===== src/rtl/serializer_pkg.sv =====
// Shared types and helpers for the parallel-to-serial converter.
// Word storage is sized for the widest supported configuration (64 bits).
package serializer_pkg;

  localparam int SER_MAX_W = 64;
  localparam int SER_LEN_W = 7;

  typedef struct packed {
    logic [SER_MAX_W-1:0] data;
    logic [SER_LEN_W-1:0] len;
  } ser_word_t;

  typedef enum logic {
    SER_IDLE  = 1'b0,
    SER_SHIFT = 1'b1
  } ser_state_t;

  // A length field of zero stands for a full-width word.
  function automatic logic [SER_LEN_W-1:0] ser_len(input logic [SER_LEN_W-1:0] mod,
                                                   input int data_w);
    return (mod == '0) ? SER_LEN_W'(data_w) : mod;
  endfunction

endpackage


===== src/rtl/ser_shift_core.sv =====
// Shift register, bit counter and shifter FSM; emits one bit per clock after a load.
//   state     | meaning
//   SER_IDLE  | no word in flight, serial outputs low
//   SER_SHIFT | emitting a word; cnt_q = bits remaining after the current one
module ser_shift_core
  import serializer_pkg::*;
#(
  parameter int DATA_W    = 16,
  parameter int CNT_W     = 5,
  parameter bit LSB_FIRST = 1'b0
) (
  input  logic              clk_i,
  input  logic              srst_i,
  input  logic              load_i,
  input  logic [DATA_W-1:0] load_data_i,
  input  logic [CNT_W-1:0]  load_len_i,
  output logic              can_load_o,
  output logic              ser_data_o,
  output logic              ser_data_val_o,
  output logic              ser_last_o
);

  ser_state_t        state_q, state_d;
  logic [DATA_W-1:0] shreg_q;
  logic [CNT_W-1:0]  cnt_q;
  logic              last_q;

  assign can_load_o = (state_q == SER_IDLE) || (cnt_q == '0);

  always_ff @(posedge clk_i) begin
    if (srst_i) state_q <= SER_IDLE;
    else        state_q <= state_d;
  end

  always_comb begin
    state_d = state_q;
    case (state_q)
      SER_IDLE:  if (load_i) state_d = SER_SHIFT;
      SER_SHIFT: if (cnt_q == '0) state_d = load_i ? SER_SHIFT : SER_IDLE;
      default:   state_d = SER_IDLE;
    endcase
  end

  // Register is cleared when going idle so the serial bit reads 0 between words.
  always_ff @(posedge clk_i) begin
    if (srst_i) begin
      shreg_q <= '0;
      cnt_q   <= '0;
      last_q  <= 1'b0;
    end else if (load_i && can_load_o) begin
      shreg_q <= load_data_i;
      cnt_q   <= load_len_i - CNT_W'(1);
      last_q  <= (load_len_i == CNT_W'(1));
    end else if (state_q == SER_SHIFT) begin
      if (cnt_q == '0) begin
        shreg_q <= '0;
        last_q  <= 1'b0;
      end else begin
        shreg_q <= LSB_FIRST ? (shreg_q >> 1) : (shreg_q << 1);
        cnt_q   <= cnt_q - CNT_W'(1);
        last_q  <= (cnt_q == CNT_W'(1));
      end
    end
  end

  assign ser_data_o     = LSB_FIRST ? shreg_q[0] : shreg_q[DATA_W-1];
  assign ser_data_val_o = (state_q == SER_SHIFT);
  assign ser_last_o     = last_q;

endmodule


===== src/rtl/serializer_pipe.sv =====
// Parallel-to-serial converter with valid/ready input, 1-deep holding register
// and short-word drop; the holding register keeps words back-to-back on the link.
module serializer_pipe
  import serializer_pkg::*;
#(
  parameter int DATA_W    = 16,
  parameter int MOD_W     = $clog2(DATA_W),
  parameter int MIN_LEN   = 3,
  parameter bit LSB_FIRST = 1'b0
) (
  input  logic              clk_i,
  input  logic              srst_i,
  input  logic [DATA_W-1:0] data_i,
  input  logic [MOD_W-1:0]  data_mod_i,
  input  logic              data_val_i,
  output logic              ready_o,
  output logic              ser_data_o,
  output logic              ser_data_val_o,
  output logic              ser_last_o,
  output logic              busy_o,
  output logic              drop_o
);

  localparam int CNT_W = MOD_W + 1;
  localparam logic [SER_MAX_W-1:0] DATA_MASK = SER_MAX_W'({DATA_W{1'b1}});

  ser_word_t         in_word, hold_q;
  logic              hold_full_q, hold_full_d;
  logic [CNT_W-1:0]  in_len, load_len;
  logic [DATA_W-1:0] load_data;
  logic              accept, in_drop, in_ok;
  logic              core_can_load, core_load;
  logic              unused_hold;

  always_comb begin
    in_word      = '0;
    in_word.data = SER_MAX_W'(data_i);
    in_word.len  = ser_len(SER_LEN_W'(data_mod_i), DATA_W);
  end

  assign in_len  = CNT_W'(in_word.len);
  assign accept  = data_val_i & ready_o;
  assign in_drop = accept & (in_len < CNT_W'(MIN_LEN));
  assign in_ok   = accept & ~in_drop;

  // A held word always wins the shifter; a fresh word only bypasses when nothing is held.
  always_comb begin
    core_load   = 1'b0;
    load_data   = data_i;
    load_len    = in_len;
    hold_full_d = hold_full_q;
    if (core_can_load && hold_full_q) begin
      core_load   = 1'b1;
      load_data   = hold_q.data[DATA_W-1:0];
      load_len    = CNT_W'(hold_q.len);
      hold_full_d = 1'b0;
    end else if (core_can_load && in_ok) begin
      core_load = 1'b1;
    end else if (in_ok) begin
      hold_full_d = 1'b1;
    end
  end

  always_ff @(posedge clk_i) begin
    if (srst_i) begin
      hold_q      <= '0;
      hold_full_q <= 1'b0;
      ready_o     <= 1'b1;
      drop_o      <= 1'b0;
      busy_o      <= 1'b0;
    end else begin
      hold_full_q <= hold_full_d;
      if (in_ok && !core_can_load) hold_q <= in_word;
      ready_o     <= ~hold_full_d;
      drop_o      <= in_drop;
      busy_o      <= core_load | (ser_data_val_o & ~ser_last_o) | hold_full_d;
    end
  end

  assign unused_hold = ^{hold_q.data & ~DATA_MASK, hold_q.len};

  ser_shift_core #(
    .DATA_W   (DATA_W),
    .CNT_W    (CNT_W),
    .LSB_FIRST(LSB_FIRST)
  ) u_core (
    .clk_i         (clk_i),
    .srst_i        (srst_i),
    .load_i        (core_load),
    .load_data_i   (load_data),
    .load_len_i    (load_len),
    .can_load_o    (core_can_load),
    .ser_data_o    (ser_data_o),
    .ser_data_val_o(ser_data_val_o),
    .ser_last_o    (ser_last_o)
  );

endmodule


===== config.mk =====
export PLATFORM = ihp-sg13g2
export DESIGN_NAME = serializer_pipe
export DESIGN_NICKNAME = d
export VERILOG_FILES = /design/src/rtl/serializer_pkg.sv /design/src/rtl/ser_shift_core.sv /design/src/rtl/serializer_pipe.sv
export SDC_FILE = /design/constraint.sdc
export NUM_CORES = 1
export LEC_CHECK = 0
export BUFFER_PORTS_ARGS = -buffer_cell sg13g2_buf_2
export CAP_MARGIN = 20
export CELL_PAD_IN_SITES_DETAIL_PLACEMENT = 0
export CELL_PAD_IN_SITES_GLOBAL_PLACEMENT = 1
export CORE_UTILIZATION = 47
export DETAILED_ROUTE_END_ITERATION = 8
export HOLD_SLACK_MARGIN = 0.15
export MAX_ROUTING_LAYER = Metal4
export PLACE_DENSITY = 0.8
export SYNTH_ARGS = -nofsm -noshare
export SYNTH_HDL_FRONTEND = slang
export SYNTH_SLANG_ARGS = --single-unit

===== constraint.sdc =====
create_clock -name clk_i -period 1.31 [get_ports clk_i]
set_input_delay 0.0655 -clock clk_i [delete_from_list [all_inputs] [get_ports clk_i]]
set_output_delay 0.0655 -clock clk_i [all_outputs]
set_load 0.01 [all_outputs]

==> metrics, run 1 <==
R2R Path Start=u_core.cnt_q[2]; via count=2,365; crit path time final=1209 ps; Worst Hold Class=in -> reg; Clock Pin Slew Worst Setup and Hold Paths=50 ps; Non-Filler Cell Area, Final=5917 um^2; TritonCTS clock tree=done; initial antenna violation count=0; Final Setup Violations=0; GP Congestion=0.6045; WL Metal2=4.970 mm; flops & latches, synth=48; HPWL Detailed=6.772 mm; placement-stage cell area=5380 um^2; tap cells=0; slack of the critical path=101.3 ps; first-pass GRT wire length=14.86 mm; Worst Path Arrival=1300 ps; core area=9812 um^2; Crit. Startpoint=u_core.cnt_q[2]; status=finished clean; worst skew pair latency=240 ps; LEAKAGE=268.3 nW; Area Overhead vs Synth=25.37%; fin. max-slew vios=0; cell row count=26; unrepaired setup endpoints after global routing=no; TritonCTS buffer count=9; Synth area leaders=dfrbpq_1, nand2_1, a21oi_1; vias in the first global route=2,548; initial core utilization=0.4810; final period utilization=0.9227; Total GRT Usage=0.1007; pins over their fanout limit=0; fraction of layout cells with a size suffix above 1=0.1429; Metal3 routed WL=3.949 mm; TNS Setup=0 ps; warnings from Yosys=1; Initial DRT Pass Iterations=4; Cells after Synth=296; input/output buffers=28; CP endpoint=u_core.shreg_q[12]; # nets final=445; max-cap viol count=0; CP Launch Type=flop; Synth Flop Type=dfrbpq_1; Yosys top cell by area=dfrbpq_1; number of routed nets with antenna violations=0; Die Y=135.2 um; WL Metal4=147 um; Antenna diodes=0; final WL=9.068 mm; Worst R2R End=u_core.shreg_q[12]; CTS Sinks=48; I/O pin total=29; Final Hold Fails=0; R2R depth=6; Starting DRT DRC Count=140; maximum VDD drop=0.008038 V; Mapped Avg Cell Area=15.94 um^2; grt total ovfl=0; Cell Pwr Density=562.3 nW/um^2; H-tree depth=3; largest net degree at the start of global routing=9; worst-path maximum fanout=8; r2r setup slk=100 ps; Longest Clk Path Bufs=2; post-synthesis cell area=4719 um^2; CP required=1400 ps; Post-route DRC=0; Seq/Total Area, Yosys=0.4983; die width=135.2 um; pin slew with the least headroom to its limit=226.7 ps; Setup CP Type=reg -> reg; crit path capture type=flop; Root Buffer=buf_4; Die Footprint=18,280 um^2; Synth cell types=30; slew margin rel.=0.9096; post-placement worst setup slack=48.73 ps; DR WL/cell=21.59 um; Max Clock Skew=7.929 ps; Fmax achieved=0.8274 GHz; post-synth top area share=0.4983; Vias/cell=5.631
==> Yosys cell counts (4+ instances only) <==
| cell type | n |
|---|---|
| a21oi_2 | 5 |
| a221oi_1 | 22 |
| nor3_1 | 11 |
| o21ai_1 | 10 |
| buf_2 | 4 |
| nand3_1 | 8 |
| nor2b_1 | 15 |
| a21oi_1 | 38 |
| nand2_1 | 49 |
| xor2_1 | 4 |
| a22oi_1 | 14 |
| a21o_1 | 4 |
| nor2_1 | 12 |
| dfrbpq_1 | 48 |
| inv_1 | 16 |
| buf_1 | 13 |
==> cell type report <==
cell class,count,area (um^2)
Sequential cell,48,2351
Clock buffer,9,130.6
Tie cell,48,348.4
Multi-Input combinational cell,209,2056
Timing Repair Buffer,90,943.5
Fill cell,556,3896
Inverter,16,87.09
==> worst max-delay path: stages, from the launching register on <==
cell      delay (ps)
dfrbpq_1         230
or3_1            200
o21ai_1          120
buf_2            160
nand3_1          100
a21o_1           130
a221oi_1         130
==> routing by layer <==
layer   track usage  share of wire  vias to the layer above
Metal5            -              0                        -
Metal4            0          0.016                        0
Metal3       0.1144           0.44                       29
Metal2       0.1836           0.55                     1048
Metal1            -              -                     1288
==> cells by family (layout without fill, tap and decap cells) <==
logic type             after synthesis  in the layout  synth area share
buffers and inverters               38            115           0.06729
AO/OA/AOI/OAI                       93             93            0.2183
AND/OR/NAND/NOR                    110            110            0.1961
flip-flops                          48             48            0.4983
XOR/XNOR                             6              6           0.01846
other                                1             48          0.001538
==> cells in the final DEF, fill, tap and decap left out <==
master / count
nand2b_1: 1
buf_2: 37
buf_1: 28
dlygate4sd3_1: 23
nand2_1: 49
and2_1: 2
dfrbpq_1: 48
o21ai_1: 10
nor2_2: 4
or3_2: 1
nor2b_1: 15
a21oi_2: 6
nor2_1: 10
tiehi: 48
inv_1: 16
or3_1: 1
a21o_1: 4
buf_4: 11
or4_1: 1
or2_2: 1
a21oi_1: 37
and3_1: 3
a221oi_1: 22
nand3b_1: 1
nor3_1: 11
a22oi_1: 14
xnor2_1: 2
nand3_1: 8
xor2_1: 4
nor4_1: 2
==> power by group <==
part | switching, mW | internal [mW]
Clock | 0.320 | 0.253
Sequential | 0.0612 | 2.15
Combinational | 0.308 | 0.238
==> registers in the layout (all words and copies together) (netlist names) <==
name and cells:
u_core.cnt_q 5, u_core.ser_last_o 1, u_core.shreg_q 16, ready_o 1
u_core.ser_data_val_o 1, busy_o 1, hold_q 21, drop_o 1
hold_full_q 1
==> stage by stage <==
step / instances / util / hold slack [ps] / power (mW)
final: 420 / 0.6030 / 248.2 / 3.327
after CTS: 419 / 0.5999 / 227.5 / 3.339
after global placement: 387 / 0.5483 / 236.6 / 2.716
after global routing: 420 / 0.6030 / 264.5 / 3.472
after detailed placement: 387 / 0.5483 / 234.5 / 2.725
after floorplan: 343 / - / 171.3 / 2.578
==> how the worst min path moves through the flow <==
stage	slack [ps]	from	depth (start not counted)	to
6_report	250	data_mod_i[1]	6	u_core.cnt_q[3]
5_1_grt	260	data_mod_i[1]	6	u_core.cnt_q[3]
4_1_cts	230	data_mod_i[1]	6	u_core.cnt_q[3]
3_5_place_dp	230	srst_i	2	busy_o
3_3_place_gp	240	srst_i	2	busy_o
2_1_floorplan	170	data_mod_i[0]	2	hold_q[0]
==> timing repair <==
item / in CTS / in global routing
gates resized for setup: 0 / 7
setup endpoints to repair: 0 / 28
hold endpoints to repair: 45 / 0
hold buffers: 23 / 0
setup buffers: 0 / 1
(Power assumes the default switching activity.)
==> run 2, diff against run 1 <==
CORE_MARGIN = 22   (was default)
CORE_UTILIZATION = 50   (was 47)
PLACE_DENSITY = 0.84   (was 0.8)
RECOVER_POWER = 100   (was default)
clock period = 1.4 ns   (was 1.31 ns; I/O delays follow)
==> run 2 against run 1 <==
Highest routed layer unchanged; clock power shrank 6.6%; sequential power shrank 7%; first-iteration DRC count grew 7.9%; flip-flop and latch count is the same; hold slack gained 52 ps; critical path depth grew 3; utilization grew 4.0 points; count of clock-buffer cells in the layout is the same; non-clock buffer count shrank 3; clock skew shrank 3.5 ps.
==> metrics, run 2 (synthesis gave the netlist of run 1 again) <==
total chip power=3.104 mW (was 3.327 mW); Die Footprint=19,920 um^2 (was 18,280 um^2); Final Setup Violations=0 (unchanged); sequential share of power=0.665 (was 0.663); sw frac=0.2052 (was 0.2074); Die Y=141.2 um (was 135.2 um); cell row count=25 (was 26); Metal2 usage=0.1683 (was 0.1836); slack of the critical path=60.53 ps (was 101.3 ps); pins over their fanout limit=0 (unchanged); GRT Max-Usage Layer=Metal2 (unchanged); worst-path maximum fanout=6 (was 8); Max Clock Skew=4.434 ps (was 7.929 ps); commonest cells after routing, fill and taps aside=nand2_1, dfrbpq_1, tiehi, a21oi_1, buf_1 (was nand2_1, dfrbpq_1, tiehi, a21oi_1, buf_2); number of routed nets with antenna violations=0 (unchanged); Crit. Startpoint=data_mod_i[0] (was u_core.cnt_q[2]); TNS Setup=0 ps (unchanged); H-tree depth=3 (unchanged); routing usage on Metal3=0.1034 (was 0.1144); Cell Pwr Density=527.3 nW/um^2 (was 562.3 nW/um^2); slowest cell delay on critical path=350 ps (was 230 ps); Hold Path Origin=hold_q[7] (was data_mod_i[1]); TritonCTS clock tree=done (unchanged); Fillers=485 (was 556); Gate power share=0.163 (was 0.164); commonest non-fill, non-tap cell in the layout=nand2_1 (unchanged); Total GRT Usage=0.09182 (was 0.1007); largest net degree at the start of global routing=9 (unchanged); HPWL Detailed=6.803 mm (was 6.772 mm); Non-Filler Cell Area, Final=5888 um^2 (was 5917 um^2); initial core utilization=0.5150 (was 0.4810); crit path capture type=flop (unchanged); crit path time final=1339 ps; post-placement worst setup slack=80.08 ps (was 48.73 ps); tap cells=0 (unchanged); Clock Pin Slew Worst Setup and Hold Paths=50 ps (about the same); CP required=1500 ps (was 1400 ps); maximum VDD drop=0.01117 V (was 0.008038 V); Pint=2.467 mW (was 2.637 mW); worst skew pair latency=230 ps (was 240 ps); R2R Path Start=u_core.cnt_q[2] (unchanged); Root Buffer=buf_4 (unchanged); DR WL/cell=21.60 um (was 21.59 um); I/O pin total=29 (unchanged); max reg flops=21 (unchanged); Clock power frac=0.172 (about the same); r2r setup slk=110 ps (was 100 ps); Area Overhead vs Synth=24.76% (was 25.37%); slew margin rel.=0.8789 (was 0.9096); CP cell instances=dlygate4sd3_1, buf_2, xor2_1, a21oi_2, buf_2, nand2_1, buf_1, nand2_1, a21oi_1 (was or3_1, o21ai_1, buf_2, nand3_1, a21o_1, a221oi_1); Metal4 Track Usage GR=0 (unchanged); first-pass GRT wire length=14.70 mm (was 14.86 mm); Worst Path Arrival=1440 ps (was 1300 ps); largest registers=hold_q x21, u_core.shreg_q x16, u_core.cnt_q x5 (unchanged); status=finished clean (unchanged); Fmax achieved=0.7466 GHz; grt total ovfl=0 (unchanged); TritonCTS buffer count=9 (unchanged); switching power=637.0 uW (was 689.9 uW); Biggest register=hold_q (unchanged); placement-stage cell area=5383 um^2 (was 5380 um^2); Vias/cell=5.619 (was 5.631); core area=9163 um^2 (was 9812 um^2); fin. max-slew vios=0 (unchanged); Longest Clk Path Bufs=2 (unchanged); Initial DRT Pass Iterations=4 (unchanged); vias in the first global route=2,477 (was 2,548); fin util=0.6426 (was 0.6030); fraction of layout cells with a size suffix above 1=0.1223 (was 0.1429); Setup CP Type=in -> reg (was reg -> reg); final WL=9.007 mm (was 9.068 mm); Worst R2R End=u_core.shreg_q[6] (was u_core.shreg_q[12]); max-cap viol count=0 (unchanged); Worst Hold Class=reg -> reg (was in -> reg); LEAKAGE=230.5 nW (was 268.3 nW); Starting DRT DRC Count=151 (was 140); GP Congestion=0.6178 (was 0.6045); R2R depth=6 (unchanged); Post-route DRC=0 (unchanged); Final Hold Fails=0 (unchanged); Antenna diodes=0 (unchanged); slowest stage cell, crit path=dlygate4sd3_1 (was dfrbpq_1); CP Launch Type=input pin (was flop); Endpoint, Worst Hold=hold_q[7] (was u_core.cnt_q[3]); pin slew with the least headroom to its limit=303.6 ps (was 226.7 ps); initial antenna violation count=0 (unchanged); # nets final=442 (was 445); final period utilization=0.9568; Hold Path Depth=2 (was 6); via count=2,343 (was 2,365); CTS Sinks=48 (unchanged); input/output buffers=28 (unchanged); die width=141.2 um (was 135.2 um)
==> run 2: changes by cell type in the layout (fill, tap and decap cells not counted), sizes merged <==
cell,delta
buf,-2
dlygate4sd3,-1
==> run 2: repair_timing <==
action	CTS	global route
hold buffers	22	0
hold endpoints to repair	32	0
setup buffers	0	3
endpoints found under the setup margin	0	32
resized for setup	0	2
==> run 2: worst max-delay path by stage <==
stage / to / slack (ps) / depth (start not counted)
after floorplan: u_core.shreg_q[12] / 280 / 6
after global placement: hold_q[4] / 140 / 7
after detailed placement: hold_q[4] / 80 / 7
after CTS: hold_q[4] / 50 / 7
after global routing: u_core.shreg_q[1] / -8 / 8
final: hold_q[0] / 60 / 9
==> run 2: critical path, delay by kind of cell <==
family                    cells  cell delay, ps
AOI/OAI and AO/OA             2             220
xor gates and xnor gates      1             200
buffers and inverters         4             770
and+or+nand+nor               2             180
==> run 2: power by group through the flow <==
stage	combinational (mW)	sequential, mW	clock, mW
finish	0.506	2.06	0.535
global route	0.563	2.07	0.597
global placement	0.459	2.09	0
floorplan	0.338	2.07	0
detailed placement	0.461	2.09	0
CTS	0.500	2.06	0.551
==> run 2: final cells by class <==
cell class	count	area, um^2	area share
clock buffers	9	130.6	0.02219
inverters	16	87.09	0.01479
multi-input cells	209	2047	0.3476
flip-flops and latches	48	2351	0.3994
tie cells	48	348.4	0.05917
repair buffers	87	923.5	0.1569
==> run 2: routing by layer <==
| metal | routed length, um | up-vias | part of all wire |
|---|---|---|---|
| Metal1 | - | 1275 | - |
| Metal2 | 4755 | 1042 | 0.53 |
| Metal3 | 4137 | 26 | 0.46 |
| Metal4 | 114 | 0 | 0.013 |
| Metal5 | 0 | - | 0 |
==> run 2: stage by stage <==
stage,hold slack (ps),cells
after CTS,304.3,414
after detailed placement,252.7,383
after global routing,317.6,417
after floorplan,175.8,343
after global placement,248.9,383
final,300.0,417
